## src/rtl/pipe_sequencer_if.sv

```systemverilog
// Decoder <-> sequencer bundle: decoded instruction in, issue/hazard/PC-select controls out.
// Handshake: the decoder holds dec_* stable while dec_valid=1; the instruction is consumed
// on a cycle with issue=1 and must be held unchanged while stall=1.
interface pipe_sequencer_if;
   logic        dec_valid;
   logic [4:0]  dec_op;
   logic [3:0]  dec_rd;
   logic [3:0]  dec_rs;
   logic [3:0]  dec_rt;
   logic [3:0]  dec_rdsrc;
   logic        dec_use_s;
   logic        dec_use_t;
   logic        dec_use_d;
   logic [15:0] dec_pc;
   logic        br_false;
   logic        issue;
   logic        stall;
   logic        flush;
   logic [1:0]  pc_sel;
   logic [15:0] ret_addr;
   logic [1:0]  fwd_s;
   logic [1:0]  fwd_t;
   logic [1:0]  fwd_d;
   logic        halt;
   logic        cs_ovf;
   logic [1:0]  dbg_state;

   modport master (
      output dec_valid, dec_op, dec_rd, dec_rs, dec_rt, dec_rdsrc,
             dec_use_s, dec_use_t, dec_use_d, dec_pc, br_false,
      input  issue, stall, flush, pc_sel, ret_addr, fwd_s, fwd_t, fwd_d,
             halt, cs_ovf, dbg_state
   );

   modport slave (
      input  dec_valid, dec_op, dec_rd, dec_rs, dec_rt, dec_rdsrc,
             dec_use_s, dec_use_t, dec_use_d, dec_pc, br_false,
      output issue, stall, flush, pc_sel, ret_addr, fwd_s, fwd_t, fwd_d,
             halt, cs_ovf, dbg_state
   );
endinterface

```

## src/rtl/pipe_sequencer.sv

```systemverilog
// Issue/hazard controller: scoreboard, forwarding selects, call stack, trap drain FSM.
// Optional feature macro: PIPE_FWD_EN (operand forwarding; without it every hazard stalls).
module pipe_sequencer #(
   parameter int DEPTH = 4
) (
   input logic              i_clk,
   input logic              i_reset,
   pipe_sequencer_if.slave  bus_if
);
   localparam int PW = $clog2(DEPTH);
   localparam int CW = PW + 1;

   localparam logic [4:0] OP_LOAD  = 5'h08;
   localparam logic [4:0] OP_JUMP  = 5'h10;
   localparam logic [4:0] OP_JUMPF = 5'h11;
   localparam logic [4:0] OP_CALL  = 5'h12;
   localparam logic [4:0] OP_RET   = 5'h13;
   localparam logic [4:0] OP_TRAP  = 5'h14;

   typedef enum logic [1:0] {
      ST_RUN   = 2'd0,
      ST_DRAIN = 2'd1,
      ST_HALT  = 2'd2
   } state_t;

   state_t r_state;
   state_t w_next;

   // Scoreboard: X = stage 2, M = writeback pending. M never needs is_load.
   logic       r_x_v;
   logic [3:0] r_x_rd;
   logic       r_m_v;
   logic [3:0] r_m_rd;

   logic [15:0]   r_stack [DEPTH];
   logic [PW-1:0] r_sp;
   logic [CW-1:0] r_cnt;
   logic          r_ovf;

   logic        w_issue;
   logic        w_stall;
   logic        w_flush;
   logic [1:0]  w_pc_sel;
   logic        w_push;
   logic        w_pop;
   logic        w_hz_stall;
   logic [1:0]  w_fwd_s;
   logic [1:0]  w_fwd_t;
   logic [1:0]  w_fwd_d;
   logic [PW-1:0] w_sp_inc;

   function automatic logic f_hit(input logic use_src, input logic [3:0] src,
                                  input logic slot_v, input logic [3:0] slot_rd);
      return use_src && (src != 4'd0) && slot_v && (slot_rd == src);
   endfunction

   logic w_hx_s, w_hx_t, w_hx_d, w_hm_s, w_hm_t, w_hm_d;
   assign w_hx_s = f_hit(bus_if.dec_use_s, bus_if.dec_rs,    r_x_v, r_x_rd);
   assign w_hx_t = f_hit(bus_if.dec_use_t, bus_if.dec_rt,    r_x_v, r_x_rd);
   assign w_hx_d = f_hit(bus_if.dec_use_d, bus_if.dec_rdsrc, r_x_v, r_x_rd);
   assign w_hm_s = f_hit(bus_if.dec_use_s, bus_if.dec_rs,    r_m_v, r_m_rd);
   assign w_hm_t = f_hit(bus_if.dec_use_t, bus_if.dec_rt,    r_m_v, r_m_rd);
   assign w_hm_d = f_hit(bus_if.dec_use_d, bus_if.dec_rdsrc, r_m_v, r_m_rd);

`ifdef PIPE_FWD_EN
   // Only a load result is unavailable from X; one stall moves it into M.
   logic r_x_ld;
   always_ff @(posedge i_clk or negedge i_reset) begin
      if (!i_reset) r_x_ld <= 1'b0;
      else          r_x_ld <= w_issue && (bus_if.dec_op == OP_LOAD);
   end
   assign w_hz_stall = r_x_ld && (w_hx_s || w_hx_t || w_hx_d);
   assign w_fwd_s = !w_issue ? 2'd0 : w_hx_s ? 2'd1 : w_hm_s ? 2'd2 : 2'd0;
   assign w_fwd_t = !w_issue ? 2'd0 : w_hx_t ? 2'd1 : w_hm_t ? 2'd2 : 2'd0;
   assign w_fwd_d = !w_issue ? 2'd0 : w_hx_d ? 2'd1 : w_hm_d ? 2'd2 : 2'd0;
`else
   assign w_hz_stall = w_hx_s || w_hx_t || w_hx_d || w_hm_s || w_hm_t || w_hm_d;
   assign w_fwd_s = 2'd0;
   assign w_fwd_t = 2'd0;
   assign w_fwd_d = 2'd0;
`endif

   always_comb begin
      w_next   = r_state;
      w_stall  = 1'b0;
      w_issue  = 1'b0;
      w_flush  = 1'b0;
      w_pc_sel = 2'd0;
      w_push   = 1'b0;
      w_pop    = 1'b0;
      case (r_state)
         ST_RUN: begin
            w_stall = bus_if.dec_valid && w_hz_stall;
            w_issue = bus_if.dec_valid && !w_stall;
            if (w_stall) begin
               w_pc_sel = 2'd3;
            end else if (w_issue) begin
               case (bus_if.dec_op)
                  OP_JUMP: begin
                     w_pc_sel = 2'd1;
                     w_flush  = 1'b1;
                  end
                  OP_JUMPF: begin
                     if (bus_if.br_false) begin
                        w_pc_sel = 2'd1;
                        w_flush  = 1'b1;
                     end
                  end
                  OP_CALL: begin
                     w_push   = 1'b1;
                     w_pc_sel = 2'd1;
                     w_flush  = 1'b1;
                  end
                  OP_RET: begin
                     w_pop    = 1'b1;
                     w_pc_sel = 2'd2;
                     w_flush  = 1'b1;
                  end
                  OP_TRAP: w_next = ST_DRAIN;
                  default: ;
               endcase
            end
         end
         ST_DRAIN: begin
            w_stall  = 1'b1;
            w_pc_sel = 2'd3;
            // M takes X at this edge and X takes a bubble, so an empty X means both drain now.
            if (!r_x_v) w_next = ST_HALT;
         end
         ST_HALT: begin
            w_stall  = 1'b1;
            w_pc_sel = 2'd3;
         end
         default: w_next = ST_RUN;
      endcase
   end

   always_ff @(posedge i_clk or negedge i_reset) begin
      if (!i_reset) begin
         r_state <= ST_RUN;
         r_x_v   <= 1'b0;
         r_x_rd  <= 4'd0;
         r_m_v   <= 1'b0;
         r_m_rd  <= 4'd0;
      end else begin
         r_state <= w_next;
         r_m_v   <= r_x_v;
         r_m_rd  <= r_x_rd;
         r_x_v   <= w_issue;
         r_x_rd  <= w_issue ? bus_if.dec_rd : 4'd0;
      end
   end

   assign w_sp_inc = r_sp + 1'b1;

   // Circular stack: a push when full overwrites the oldest slot.
   always_ff @(posedge i_clk or negedge i_reset) begin
      if (!i_reset) begin
         r_sp  <= '0;
         r_cnt <= '0;
         r_ovf <= 1'b0;
      end else if (w_push) begin
         r_sp <= w_sp_inc;
         if (r_cnt == CW'(DEPTH)) r_ovf <= 1'b1;
         else                     r_cnt <= r_cnt + 1'b1;
      end else if (w_pop && (r_cnt != '0)) begin
         r_sp  <= r_sp - 1'b1;
         r_cnt <= r_cnt - 1'b1;
      end
   end

   always_ff @(posedge i_clk) begin
      if (w_push) r_stack[w_sp_inc] <= bus_if.dec_pc + 16'd1;
   end

   assign bus_if.issue     = w_issue;
   assign bus_if.stall     = w_stall;
   assign bus_if.flush     = w_flush;
   assign bus_if.pc_sel    = w_pc_sel;
   assign bus_if.ret_addr  = (r_cnt != '0) ? r_stack[r_sp] : 16'h0000;
   assign bus_if.fwd_s     = w_fwd_s;
   assign bus_if.fwd_t     = w_fwd_t;
   assign bus_if.fwd_d     = w_fwd_d;
   assign bus_if.halt      = (r_state == ST_HALT);
   assign bus_if.cs_ovf    = r_ovf;
   assign bus_if.dbg_state = r_state;
endmodule

```

## src/flat_wrapper.sv

```systemverilog
// flat-port wrapper written by rule: the top's interface ports become plain ports
module pipe_sequencer_flat 
#(
   parameter int DEPTH = 4
)
  (i_clk, i_reset, bus_if_dec_valid, bus_if_dec_op, bus_if_dec_rd, bus_if_dec_rs, bus_if_dec_rt, bus_if_dec_rdsrc, bus_if_dec_use_s, bus_if_dec_use_t, bus_if_dec_use_d, bus_if_dec_pc, bus_if_br_false, bus_if_issue, bus_if_stall, bus_if_flush, bus_if_pc_sel, bus_if_ret_addr, bus_if_fwd_s, bus_if_fwd_t, bus_if_fwd_d, bus_if_halt, bus_if_cs_ovf, bus_if_dbg_state);
  pipe_sequencer_if bus_if_i ();
  input logic i_clk;
  input logic i_reset;
  input wire logic [$bits(bus_if_i.dec_valid)-1:0] bus_if_dec_valid;
  input wire logic [$bits(bus_if_i.dec_op)-1:0] bus_if_dec_op;
  input wire logic [$bits(bus_if_i.dec_rd)-1:0] bus_if_dec_rd;
  input wire logic [$bits(bus_if_i.dec_rs)-1:0] bus_if_dec_rs;
  input wire logic [$bits(bus_if_i.dec_rt)-1:0] bus_if_dec_rt;
  input wire logic [$bits(bus_if_i.dec_rdsrc)-1:0] bus_if_dec_rdsrc;
  input wire logic [$bits(bus_if_i.dec_use_s)-1:0] bus_if_dec_use_s;
  input wire logic [$bits(bus_if_i.dec_use_t)-1:0] bus_if_dec_use_t;
  input wire logic [$bits(bus_if_i.dec_use_d)-1:0] bus_if_dec_use_d;
  input wire logic [$bits(bus_if_i.dec_pc)-1:0] bus_if_dec_pc;
  input wire logic [$bits(bus_if_i.br_false)-1:0] bus_if_br_false;
  output wire logic [$bits(bus_if_i.issue)-1:0] bus_if_issue;
  output wire logic [$bits(bus_if_i.stall)-1:0] bus_if_stall;
  output wire logic [$bits(bus_if_i.flush)-1:0] bus_if_flush;
  output wire logic [$bits(bus_if_i.pc_sel)-1:0] bus_if_pc_sel;
  output wire logic [$bits(bus_if_i.ret_addr)-1:0] bus_if_ret_addr;
  output wire logic [$bits(bus_if_i.fwd_s)-1:0] bus_if_fwd_s;
  output wire logic [$bits(bus_if_i.fwd_t)-1:0] bus_if_fwd_t;
  output wire logic [$bits(bus_if_i.fwd_d)-1:0] bus_if_fwd_d;
  output wire logic [$bits(bus_if_i.halt)-1:0] bus_if_halt;
  output wire logic [$bits(bus_if_i.cs_ovf)-1:0] bus_if_cs_ovf;
  output wire logic [$bits(bus_if_i.dbg_state)-1:0] bus_if_dbg_state;
  assign bus_if_i.dec_valid = bus_if_dec_valid;
  assign bus_if_i.dec_op = bus_if_dec_op;
  assign bus_if_i.dec_rd = bus_if_dec_rd;
  assign bus_if_i.dec_rs = bus_if_dec_rs;
  assign bus_if_i.dec_rt = bus_if_dec_rt;
  assign bus_if_i.dec_rdsrc = bus_if_dec_rdsrc;
  assign bus_if_i.dec_use_s = bus_if_dec_use_s;
  assign bus_if_i.dec_use_t = bus_if_dec_use_t;
  assign bus_if_i.dec_use_d = bus_if_dec_use_d;
  assign bus_if_i.dec_pc = bus_if_dec_pc;
  assign bus_if_i.br_false = bus_if_br_false;
  assign bus_if_issue = bus_if_i.issue;
  assign bus_if_stall = bus_if_i.stall;
  assign bus_if_flush = bus_if_i.flush;
  assign bus_if_pc_sel = bus_if_i.pc_sel;
  assign bus_if_ret_addr = bus_if_i.ret_addr;
  assign bus_if_fwd_s = bus_if_i.fwd_s;
  assign bus_if_fwd_t = bus_if_i.fwd_t;
  assign bus_if_fwd_d = bus_if_i.fwd_d;
  assign bus_if_halt = bus_if_i.halt;
  assign bus_if_cs_ovf = bus_if_i.cs_ovf;
  assign bus_if_dbg_state = bus_if_i.dbg_state;
  pipe_sequencer #(.DEPTH(DEPTH)) u_core (.i_clk(i_clk), .i_reset(i_reset), .bus_if(bus_if_i));
endmodule
```

## config.mk

```make
export PLATFORM = ihp-sg13g2
export DESIGN_NAME = pipe_sequencer_flat
export DESIGN_NICKNAME = d
export VERILOG_FILES = /design/src/rtl/pipe_sequencer_if.sv /design/src/rtl/pipe_sequencer.sv /design/src/flat_wrapper.sv
export SDC_FILE = /design/constraint.sdc
export NUM_CORES = 1
export LEC_CHECK = 0
export BUFFER_PORTS_ARGS = -buffer_cell sg13g2_buf_2
export CAP_MARGIN = 25
export CORE_MARGIN = 30
export CORE_UTILIZATION = 35
export CTS_CLUSTER_SIZE = 7
export DETAILED_ROUTE_END_ITERATION = 7
export MAX_ROUTING_LAYER = Metal4
export PLACE_DENSITY = 0.58
export SLEW_MARGIN = 10
export SYNTH_ARGS = -nofsm -noshare
export SYNTH_HDL_FRONTEND = slang
export SYNTH_SLANG_ARGS = --single-unit
export TNS_END_PERCENT = 30
```

## constraint.sdc

```tcl
create_clock -name i_clk -period 1.46 [get_ports i_clk]
set_input_delay 0.292 -clock i_clk [delete_from_list [all_inputs] [get_ports i_clk]]
set_output_delay 0.292 -clock i_clk [all_outputs]
set_load 0.02 [all_outputs]
```

==> flow_summary.rst, run 1 <==
.. list-table::
   :header-rows: 1

   * - Metric
     - Value
   * - Wire length of the first global-routing pass
     - around 24,000 um
   * - Ys Warns
     - 1
   * - Nets@finish
     - between 600 and 700
   * - RSZ-0062 raised after global routing
     - true
   * - Internal power contribution
     - ~0.006 W
   * - Endpoint with the worst hold slack
     - u_core.r_x_rd[3]
   * - # fillers
     - ~1,300
   * - Clock-pin transition on the worst setup and hold timing paths
     - ~30 ps
   * - Detailed Route Iter0 Violations
     - between 100 and 150
   * - H-Tree Depth
     - 4
   * - Switch Pwr
     - roughly 0.0015 W
   * - Worst reg2reg path depth
     - 9
   * - Setup slack on the worst flop-to-flop path
     - -110 ps
   * - Static leakage
     - around 810 nW
   * - Synthesized netlist cell count
     - ~370
   * - Count of unique library cells instantiated by Yosys
     - 35
   * - Combinational cell fraction of total power
     - 0.201
   * - Die Y-Extent
     - between 200 and 250 um
   * - Total chip power
     - around 0.0076 W
   * - Delay of the slowest critical-path stage
     - between 200 and 250 ps
   * - Critical Path RT
     - 1170 ps
   * - Critical path buffer and inverter count
     - 2
   * - Top cell family by delay on the critical path
     - simple AND/OR/NAND/NOR gates
   * - First-pass detailed-route iteration total
     - 4
   * - Clock tree from TritonCTS
     - done
   * - Number of buffer cells added on primary ports
     - 68
   * - Overall die width
     - 211 um
   * - Critical Path AT
     - around 1500 ps
   * - Insertion delay to the later sink of the worst-skew pair
     - around 300 ps
   * - Failing checks
     - max-fanout violations, negative setup slack
   * - Worst reg2reg startpoint
     - u_core.r_x_rd[0]
   * - DR vias
     - roughly 3,200
   * - Final number of hold-violating endpoints
     - 0
   * - Relative slew slack
     - 0.909
   * - Number of core rows
     - 39
   * - Total stage count of the critical path
     - 8
   * - Worst hold-check slack
     - 143 ps
   * - Origin of the worst min-delay path
     - bus_if_dec_rd[3]
   * - CTS Root Cell
     - buf_8
   * - Largest buffer count on any clock path
     - 2
   * - Setup WS post-layout
     - -305 ps
   * - Portion of total power attributed to sequential cells
     - 0.480
   * - Sum of net half-perimeters after detailed placement
     - about 13,000 um
   * - Crit start category
     - register
   * - Crit. End Element
     - primary output
   * - Via-per-instance ratio
     - between 5 and 6
   * - Cell with the largest stage delay on the worst path
     - dfrbpq_2
   * - Core box area
     - ~0.022 sq mm
   * - Total GRT Usage
     - 0.0662
   * - Proportion of power drawn by the clock network
     - 0.319
   * - Type of the worst min-delay path
     - in -> reg
   * - RR Endpoint
     - u_core.r_stack[2][6]
   * - Floorplan die area
     - 0.0447 sq mm
   * - Number of DRC violations after detailed routing
     - 0
   * - Sum Neg Setup Slack
     - -4660 ps
   * - Share of final-layout standard cells stronger than drive strength 1
     - 0.243
   * - Number of nets still failing antenna checks after routing
     - 0
   * - Mapped Area
     - 0.00802 sq mm
   * - Worst Max-Slew Pin Slew
     - 229 ps
   * - Register bit total from synthesis
     - between 80 and 90
   * - Post-synthesis sequential area ratio
     - 0.501
   * - Via count of the first global-routing pass
     - roughly 3,500
   * - Area growth from synthesis to layout
     - 30.3%
   * - Top achievable clock speed
     - 567 MHz
   * - Final Wtd Congestion
     - between 0.6 and 0.7
   * - Final worst path period need
     - 1770 ps
   * - Avg Inst Size Synth
     - 21.7 sq um
   * - Sw frac
     - 0.201
   * - Maximum fanout encountered on the critical timing path
     - 5
   * - Run status
     - complete, but fails checks
   * - Crit share post-route
     - 1.21
   * - Initial antenna violation count
     - 0
   * - Count of pins on the block boundary
     - 75
   * - Worst hold path stage count
     - 2
   * - Pins over their fanout limit
     - 1
   * - Max IR drop VDD
     - 0.00492 V
   * - Worst path cell trace
     - xor2_1, nor3_1, a22oi_1, buf_1, and4_1, mux2_1, o21ai_1, buf_2
   * - Starting density of the core
     - 0.361
   * - Setup violators final
     - 67
   * - Sinks on the clock net
     - 82
   * - Remaining global-route overflow
     - 0
   * - CTS Hold Bufs
     - 0
   * - Num CTS Buffers
     - 17
   * - Worst Skew
     - 3.09 ps
   * - Pin count of the biggest net entering global routing
     - 17
   * - Number of well taps
     - 0
   * - Max-slew violation count
     - 0
   * - Critical path type
     - reg -> out
   * - Power density of the placed cells
     - ~730 mW/mm^2
   * - Diodes inserted
     - 0
   * - Average wire length per cell after detail routing
     - around 28 um
   * - WL final
     - approximately 16,000 um
   * - Number of max-capacitance violations reported
     - 0
==> metrics by stage <==
step	util	setup WS, ps	cell area (sq um)	instances
3_3_place_gp	0.423	-225	9390	540
2_1_floorplan	-	3.04	8520	437
4_1_cts	0.466	-323	10400	575
3_5_place_dp	0.423	-279	9390	540
5_1_grt	0.470	-400	10400	576
6_report	0.470	-305	10400	576
==> synth_stat cells <==
cell | count | area share
nand4_1 | 7 | 0.0095
dfrbpq_1 | 82 | 0.50
nor4_1 | 7 | 0.0095
nand2_1 | 14 | 0.013
a22oi_1 | 2 | 0.0027
nand2b_1 | 1 | 0.0011
mux4_1 | 16 | 0.076
nor2b_1 | 24 | 0.027
a21o_1 | 1 | 0.0016
a21oi_1 | 6 | 0.0068
nor2_2 | 1 | 0.0014
buf_1 | 18 | 0.016
xor2_1 | 25 | 0.045
buf_4 | 4 | 0.0072
nor2_1 | 6 | 0.0054
buf_2 | 3 | 0.0034
tiehi | 1 | 0.00091
and4_1 | 2 | 0.0036
xnor2_1 | 14 | 0.025
and3_1 | 1 | 0.0016
nor3_2 | 1 | 0.0020
and2_1 | 9 | 0.010
tielo | 1 | 0.00091
nor3_1 | 12 | 0.014
nand3_1 | 9 | 0.010
buf_8 | 5 | 0.015
mux2_1 | 66 | 0.15
nand3b_1 | 1 | 0.0016
or3_1 | 1 | 0.0016
or4_1 | 1 | 0.0018
or2_1 | 1 | 0.0011
inv_1 | 14 | 0.0095
a221oi_1 | 1 | 0.0018
o21ai_1 | 6 | 0.0068
nor4_2 | 6 | 0.016
==> registers in the layout (all words and copies together) (netlist names) <==
name	count
u_core.r_stack	64
u_core.r_m_rd	4
u_core.r_x_rd	4
u_core.r_cnt	3
u_core.bus_if.dbg_state	2
u_core.r_sp	2
u_core.bus_if.cs_ovf	1
u_core.r_m_v	1
u_core.r_x_v	1
==> power groups by stage <==
stage	Combinational, W	Sequential [W]	Clock, W
finish	0.00152	0.00364	0.00242
global route	0.00162	0.00366	0.00253
CTS	0.00152	0.00364	0.00245
detailed placement	0.00147	0.00365	0
global placement	0.00145	0.00364	0
floorplan	0.00110	0.00357	0
==> area by class of cell <==
cell class	instances	area [sq um]	share of cell area
sequential	82	4030	0.386
multi-input combinational	241	3610	0.345
timing repair buffer	138	1400	0.134
clock buffer	17	749	0.0717
tie	70	508	0.0486
clock inverter	14	76.2	0.00730
inverter	14	76.2	0.00730
==> cells by family (layout without fill, tap and decap cells) <==
logic type / Yosys count / after routing / share of synthesized area
buffers and inverters: 44 / 183 / 0.0511
AOI/OAI and AO/OA: 16 / 16 / 0.0197
and+or+nand+nor: 104 / 104 / 0.130
DFF: 82 / 82 / 0.501
other: 2 / 70 / 0.00181
xor gates and xnor gates: 39 / 39 / 0.0706
muxes: 82 / 82 / 0.225
==> how the worst max path moves through the flow <==
stage | from | end | slack, ps
6_report | u_core.r_x_rd[0] | bus_if_pc_sel[1] | -310
5_1_grt | u_core.r_x_rd[0] | bus_if_pc_sel[1] | -400
4_1_cts | u_core.r_x_rd[0] | bus_if_pc_sel[1] | -320
3_5_place_dp | bus_if_dec_rt[3] | u_core.r_stack[0][7] | -280
3_3_place_gp | bus_if_dec_rt[3] | u_core.r_stack[0][7] | -230
2_1_floorplan | bus_if_dec_rdsrc[0] | bus_if_pc_sel[0] | 3
==> routing by layer <==
layer,up-vias,global-route usage,routed length [um]
Metal1,1708,-,-
Metal2,1424,0.112,8170
Metal3,25,0.0824,7580
Metal4,0,0,130
Metal5,-,-,0
==> repair_timing <==
action,in CTS,in global routing
gates resized for setup,24,12
pin swaps,11,4
setup buffers,4,1
endpoints found under the setup margin,89,87
==> layout by cell type, fill, tap and decap left out, drive strengths merged <==
master    n
a21o      1
a21oi     6
a221oi    1
a22oi     2
and2      9
and3      1
and4      2
buf     155
dfrbpq   82
inv      28
mux2     66
mux4     16
nand2    14
nand2b    1
nand3     9
nand3b    1
nand4     7
nor2      7
nor2b    24
nor3     13
nor4     13
o21ai     6
or2       1
or3       1
or4       1
tiehi    64
tielo     6
xnor2    14
xor2     25
==> worst register-to-register path, delay by kind of cell (launching register included) <==
| kind | cells | stage delay (ps) |
|---|---|---|
| buffers and inverters | 3 | 390 |
| flip-flops | 1 | 220 |
| AO/OA/AOI/OAI | 1 | 140 |
| multiplexers | 1 | 170 |
| AND/OR/NAND/NOR | 3 | 410 |
| XOR/XNOR | 1 | 120 |
Power figures use the tool's default switching activity.
==> run 2, diff against run 1 <==
PLACE_DENSITY = 0.56   (was 0.58)
clock period = 1.95 ns   (was 1.46 ns; I/O delays follow)
==> run 2 against run 1 <==
The run ends with max-fanout violations unresolved. Sequential share of layout area up 2.2 points. Non-clock buffer count down 41. First-iteration DRC count down 5.8%. Clock power down 26%. Clock skew about the same. Sequential cell count unchanged. Clock-buffer cell count unchanged. Total power down 27%. Hold slack better by 100 ps. Global-route usage down 0.21 points. Combinational power down 30%. Critical endpoint unchanged. Largest power group unchanged.
==> flow_summary.rst, run 2 (synthesized netlist as in run 1, its figures left out) <==
.. list-table::
   :header-rows: 1

   * - Metric
     - Value
   * - Run status
     - complete, but fails checks
   * - Failing checks
     - max-fanout violations
   * - CTS Hold Bufs
     - 0 (unchanged)
   * - Final Wtd Congestion
     - 0.702 (+2.2%)
   * - Crit start category
     - input pin
   * - Starting density of the core
     - 0.361 (unchanged)
   * - Worst reg2reg path depth
     - 9 (unchanged)
   * - Number of DRC violations after detailed routing
     - 0 (unchanged)
   * - Number of flip-flops under the largest register name
     - 64 (unchanged)
   * - WL final
     - 15,300 um (-3.8%)
   * - Count of pins on the block boundary
     - 75 (unchanged)
   * - Wire length of the first global-routing pass
     - 23,300 um (-2.9%)
   * - Type of the worst min-delay path
     - in -> reg
   * - Detailed Route Iter0 Violations
     - 98 (-5.8%)
   * - Number of max-capacitance violations reported
     - 0 (unchanged)
   * - Register bank with the most flops
     - u_core.r_stack
   * - Top achievable clock speed
     - between 500 and 600 MHz
   * - # fillers
     - 1,315 (+2.2%)
   * - Average wire length per cell after detail routing
     - 28.6 um (+3.6%)
   * - Critical path type
     - in -> out
   * - Relative slew slack
     - 0.875 (-0.0342)
   * - Overall die width
     - 211 um (unchanged)
   * - Number of well taps
     - 0 (unchanged)
   * - Pins over their fanout limit
     - 1 (unchanged)
   * - Leading cell types in the layout, fill and taps excluded
     - buf_2, dfrbpq_1, mux2_1
   * - Total GRT Usage
     - 0.0641 (-0.00211)
   * - Top cell family by delay on the critical path
     - simple AND/OR/NAND/NOR gates
   * - Via count of the first global-routing pass
     - 3,312 (-5.9%)
   * - Remaining global-route overflow
     - 0 (unchanged)
   * - Core box area
     - 0.0222 sq mm (unchanged)
   * - Floorplan die area
     - 0.0447 sq mm (unchanged)
   * - Critical path buffer and inverter count
     - 2 (unchanged)
   * - Final Non-Filler Cells
     - 535 (-7.1%)
   * - Delay of the slowest critical-path stage
     - 250 ps (+30 ps)
   * - Placed Instances
     - 503 (-6.9%)
   * - Max IR drop VDD
     - 0.00378 V (-23%)
   * - Crit share post-route
     - 0.949
   * - Num CTS Buffers
     - 17 (unchanged)
   * - Area growth from synthesis to layout
     - 23.1%
   * - Clock tree from TritonCTS
     - done
   * - Worst Max-Slew Pin Slew
     - 314 ps (+85.7 ps)
   * - Diodes inserted
     - 0 (unchanged)
   * - Insertion delay to the later sink of the worst-skew pair
     - 290 ps (about the same)
   * - Die Y-Extent
     - 211 um (unchanged)
   * - Cell with the largest stage delay on the worst path
     - and4_2
   * - Leading registers by flop count
     - u_core.r_stack (64), u_core.r_m_rd (4), u_core.r_x_rd (4)
   * - Via-per-instance ratio
     - 5.56 (+1.5%)
   * - Sum Neg Setup Slack
     - 0 ps (+4660 ps)
   * - Crit. End Element
     - primary output
   * - Maximum fanout encountered on the critical timing path
     - 5 (unchanged)
   * - Critical Path RT
     - 1560 ps (+390 ps)
   * - Final worst path period need
     - 1850 ps
   * - Nets@finish
     - 567 (-6.7%)
   * - Number of buffer cells added on primary ports
     - 68 (unchanged)
   * - Worst hold path stage count
     - 2 (unchanged)
   * - Pin count of the biggest net entering global routing
     - 17 (unchanged)
   * - Number of core rows
     - 39 (unchanged)
   * - Clock-pin transition on the worst setup and hold timing paths
     - 30 ps (about the same)
   * - Final number of hold-violating endpoints
     - 0 (unchanged)
   * - Critical Path AT
     - 1460 ps (about the same)
   * - Sinks on the clock net
     - 82 (unchanged)
   * - First-pass detailed-route iteration total
     - 4 (unchanged)
   * - Power density of the placed cells
     - 562 mW/mm^2 (-22%)
   * - Largest buffer count on any clock path
     - 2 (unchanged)
   * - Initial antenna violation count
     - 0 (unchanged)
   * - H-Tree Depth
     - 4 (unchanged)
   * - RSZ-0062 raised after global routing
     - false
   * - Setup violators final
     - 0 (-100%)
   * - CTS Root Cell
     - buf_8
   * - Worst Skew
     - 3.21 ps (+0.116 ps)
   * - Max-slew violation count
     - 0 (unchanged)
   * - Static leakage
     - 828 nW (+2.8%)
   * - Sum of net half-perimeters after detailed placement
     - 12,100 um (-6.2%)
   * - Worst path cell trace
     - buf_2, nor4_2, nor4_1, a22oi_1, and4_2, mux2_1, o21ai_1, buf_2
   * - Share of final-layout standard cells stronger than drive strength 1
     - 0.207 (-0.0356)
   * - Total stage count of the critical path
     - 8 (unchanged)
   * - Number of nets still failing antenna checks after routing
     - 0 (unchanged)
   * - DR vias
     - 2,977 (-5.7%)
   * - CP most frequent cell
     - buf_2
==> run 2: cell count changes in the layout (fill, tap and decap cells not counted), sizes merged <==
cell and delta:
buf -41
==> run 2: report_power, final <==
group / internal, W / switching [W] / total [W]
Combinational: 0.000623 / 0.000443 / 0.00107
Clock: 0.00125 / 0.000541 / 0.00179
Sequential: 0.00259 / 0.000109 / 0.00270
==> run 2: cell type report <==
cell class | count | area (sq um) | share of cell area
clock buffers | 17 | 749 | 0.0759
tie cells | 70 | 508 | 0.0515
inverters | 14 | 78.0 | 0.00790
multi-input cells | 241 | 3590 | 0.363
clock inverters | 14 | 76.2 | 0.00772
repair buffers | 97 | 849 | 0.0860
flip-flops and latches | 82 | 4030 | 0.408
==> run 2: timing repair <==
item,4_1_cts,5_1_grt
setup buffers,0,1
endpoints found under the setup margin,0,3
resized for setup,0,10
hold endpoints to repair,0,0
==> run 2: worst paths after layout <==
check	endpoint	slack (ps)	from
max in group asynchronous	u_core.r_cnt[0]	1220	i_reset
min in group asynchronous	u_core.r_m_rd[2]	330	i_reset
hold reg to reg	u_core.r_m_rd[2]	250	u_core.r_x_rd[2]
setup / recovery	bus_if_pc_sel[1]	100	bus_if_dec_rt[1]
setup reg to reg	u_core.r_stack[3][10]	270	u_core.r_m_rd[3]
hold / removal	u_core.r_x_rd[3]	240	bus_if_dec_rd[3]
==> run 2: metal layers <==
layer   GRT usage  routed length, um
Metal4          0                 77
Metal3     0.0824               7460
Metal2      0.105               7750
Metal5          -                  0
==> run 2: per-stage QoR <==
stage | setup WS [ps] | hold WS (ps) | utilization | area [sq um] | power [W]
global route | 3.99 | 218 | 0.444 | 9870 | 0.00575
CTS | 16.2 | 223 | 0.443 | 9840 | 0.00560
floorplan | 241 | 212 | - | 8510 | 0.00350
global placement | 62.3 | 246 | 0.406 | 9010 | 0.00378
detailed placement | 21.9 | 247 | 0.406 | 9010 | 0.00379
finish | 100 | 244 | 0.444 | 9870 | 0.00555
==> run 3, diff against run 2 <==
CORE_UTILIZATION = 57   (was 35)
PLACE_DENSITY = 0.84   (was 0.56)
==> run 3 against run 2 <==
The run still ends with max-fanout violations unresolved. Fmax is 0.64% lower. Sequential cell count is the same. Die area down 29%. Register-to-register slack better by 50 ps. Clock-buffer cell count unchanged. Combinational power hardly changed. Sequential share of layout area grew 1.5 points. Critical path type is now reg -> out. Largest power group unchanged. Via count up 6.1%. Critical endpoint is now bus_if_pc_sel[0]. Cell area fell by 3.5%.
==> flow_summary.rst, run 3 (synthesized netlist as in run 1, its figures left out) <==
.. list-table::
   :header-rows: 1

   * - Metric
     - Value
   * - Run status
     - complete, but fails checks
   * - Failing checks
     - max-fanout violations
   * - Pin count of the biggest net entering global routing
     - 17 (unchanged)
   * - Cell with the largest stage delay on the worst path
     - dfrbpq_2
   * - Clock tree from TritonCTS
     - done
   * - Type of the worst min-delay path
     - in -> reg
   * - Starting density of the core
     - 0.579 (+0.219)
   * - Wire length of the first global-routing pass
     - 23,200 um (-0.25%)
   * - Via-per-instance ratio
     - 5.90 (+5.9%)
   * - Num CTS Buffers
     - 17 (unchanged)
   * - Critical path buffer and inverter count
     - 2 (unchanged)
   * - Uppermost layer routed
     - Metal4
   * - Number of DRC violations after detailed routing
     - 0 (unchanged)
   * - Overall die width
     - 179 um (-15%)
   * - Largest buffer count on any clock path
     - 2 (unchanged)
   * - Critical Path AT
     - 1470 ps (about the same)
   * - Detailed Route Iter0 Violations
     - 117 (+19%)
   * - Final worst path period need
     - 1860 ps (+11.9 ps)
   * - Number of nets still failing antenna checks after routing
     - 0 (unchanged)
   * - Setup WS post-layout
     - 88.5 ps (-11.9 ps)
   * - CTS Root Cell
     - buf_4
   * - # fillers
     - 596 (-55%)
   * - Floorplan die area
     - 0.0319 sq mm (-29%)
   * - Diodes inserted
     - 0 (unchanged)
   * - Final Non-Filler Cells
     - 536 (+0.19%)
   * - RSZ-0062 raised after global routing
     - true
   * - Total GRT Usage
     - 0.0914 (+0.0274)
   * - First element of the critical path
     - u_core.r_x_rd[0]
   * - Max-slew violation count
     - 0 (unchanged)
   * - CP most frequent cell
     - nand4_1
   * - Final Wtd Congestion
     - 0.695 (-1.0%)
   * - Origin of the worst min-delay path
     - bus_if_dec_rd[3]
   * - WL final
     - 15,400 um (+1.1%)
   * - Count of pins on the block boundary
     - 75 (unchanged)
   * - Register bank with the most flops
     - u_core.r_stack
   * - Crit. End Element
     - primary output
   * - Critical path type
     - reg -> out
   * - Static leakage
     - 334 nW (-60%)
   * - Leading cell types in the layout, fill and taps excluded
     - buf_2, dfrbpq_1, mux2_1
   * - Initial antenna violation count
     - 0 (unchanged)
   * - H-Tree Depth
     - 4 (unchanged)
   * - Top cell family by delay on the critical path
     - simple AND/OR/NAND/NOR gates
   * - Worst Max-Slew Pin Slew
     - 358 ps (+43.8 ps)
   * - Clock-pin transition on the worst setup and hold timing paths
     - 30 ps (about the same)
   * - Area growth from synthesis to layout
     - 18.9%
   * - Worst path cell trace
     - nor2b_1, nor4_2, nand4_1, nand4_1, buf_4, o21ai_1, a21oi_1, buf_2
   * - Number of flip-flops under the largest register name
     - 64 (unchanged)
   * - DR vias
     - 3,160 (+6.1%)
   * - Number of buffer cells added on primary ports
     - 68 (unchanged)
   * - Sinks on the clock net
     - 82 (unchanged)
   * - Number of well taps
     - 0 (unchanged)
   * - Relative slew slack
     - 0.857 (-0.0175)
   * - Setup violators final
     - 0 (unchanged)
   * - Critical Path RT
     - 1560 ps (about the same)
   * - Share of final-layout standard cells stronger than drive strength 1
     - 0.207 (-0.000387)
   * - Power density of the placed cells
     - 511 mW/mm^2 (-9.1%)
   * - Number of core rows
     - 31 (-21%)
   * - Via count of the first global-routing pass
     - 3,367 (+1.7%)
   * - Routed length on Metal2
     - 8420 um (+8.6%)
   * - Metal4 routed WL
     - 259 um (+240%)
   * - Insertion delay to the later sink of the worst-skew pair
     - 340 ps (+50 ps)
   * - Pins over their fanout limit
     - 1 (unchanged)
   * - Crit start category
     - register
   * - Placed Instances
     - 504 (+0.20%)
   * - Average wire length per cell after detail routing
     - 28.8 um (+0.86%)
   * - First-pass detailed-route iteration total
     - 4 (unchanged)
   * - Number of max-capacitance violations reported
     - 0 (unchanged)
   * - Top achievable clock speed
     - 537 MHz (-0.64%)
   * - Leading registers by flop count
     - u_core.r_stack (64), u_core.r_m_rd (4), u_core.r_x_rd (4)
   * - Die Y-Extent
     - 179 um (-15%)
   * - Sum Neg Setup Slack
     - 0 ps (unchanged)
   * - Nets@finish
     - 568 (+0.18%)
   * - Metal3 routed wirelength
     - 6770 um (-9.2%)
   * - Max IR drop VDD
     - 0.00640 V (+69%)
   * - Maximum fanout encountered on the critical timing path
     - 8 (+3)
   * - Sum of net half-perimeters after detailed placement
     - 12,300 um (+2.4%)
   * - Remaining global-route overflow
     - 0 (unchanged)
   * - Crit share post-route
     - 0.955 (+0.00610)
   * - Final number of hold-violating endpoints
     - 0 (unchanged)
   * - Pre-CTS WS
     - 13.9 ps (-8.08 ps)
   * - Delay of the slowest critical-path stage
     - 210 ps (-40 ps)
   * - Post-route core utilization
     - 0.689 (+0.244)
   * - Worst Skew
     - 5.73 ps (+2.52 ps)
   * - Core box area
     - 0.0138 sq mm (-38%)
   * - Worst reg2reg startpoint
     - u_core.bus_if.dbg_state[0]
[run 3: cell count changes in the layout (fill, tap and decap cells not counted)]
cell,previous run,this run
buf_16,16,0
buf_8,1,16
and4_1,1,2
and4_2,1,0
buf_1,20,21
buf_4,1,2
nor2b_1,24,23
nor2b_2,0,1
nor3_1,11,12
nor3_2,2,1
nor4_1,7,6
nor4_2,6,7
[run 3: area by class of cell]
class,instances,area (sq um),share of cell area
Sequential cell,82,4030,0.423
Multi-Input combinational cell,241,3590,0.377
Timing Repair Buffer,98,856,0.0899
Tie cell,70,508,0.0533
Clock buffer,17,392,0.0411
Inverter,14,78.0,0.00819
Clock inverter,14,76.2,0.00800
[run 3: worst paths after layout]
path | depth (start not counted) | slack [ps] | endpoint
setup / recovery | 8 | 90 | bus_if_pc_sel[0]
hold / removal | 2 | 200 | u_core.r_x_rd[3]
setup reg to reg | 7 | 320 | u_core.r_stack[0][7]
hold reg to reg | 0 | 250 | u_core.r_m_v
max in group asynchronous | 2 | 1340 | u_core.r_m_rd[0]
min in group asynchronous | 1 | 310 | u_core.bus_if.cs_ovf
[run 3: repair_timing]
item	in CTS	in global routing
pin swaps	1	6
hold endpoints to repair	0	0
hold buffers	0	0
resized for setup	0	11
setup buffers	0	1
setup endpoints to repair	1	4
[run 3: through the flow]
step                hold slack [ps]  total power (W)  cell area (sq um)
finish                          200          0.00487               9530
global route                    167          0.00504               9530
CTS                             182          0.00488               9490
detailed placement              229          0.00379               9020
global placement                227          0.00375               9020
floorplan                       212          0.00350               8510
[run 3: routing by layer]
| metal | track usage | vias to the layer above |
|---|---|---|
| Metal4 | 0.000989 | 0 |
| Metal1 | - | 1631 |
| Metal5 | - | - |
| Metal3 | 0.102 | 49 |
| Metal2 | 0.169 | 1480 |
[run 3: power breakdown]
part,internal (W),switching (W)
Combinational,0.000623,0.000438
Clock,0.000640,0.000450
Sequential,0.00259,0.000134
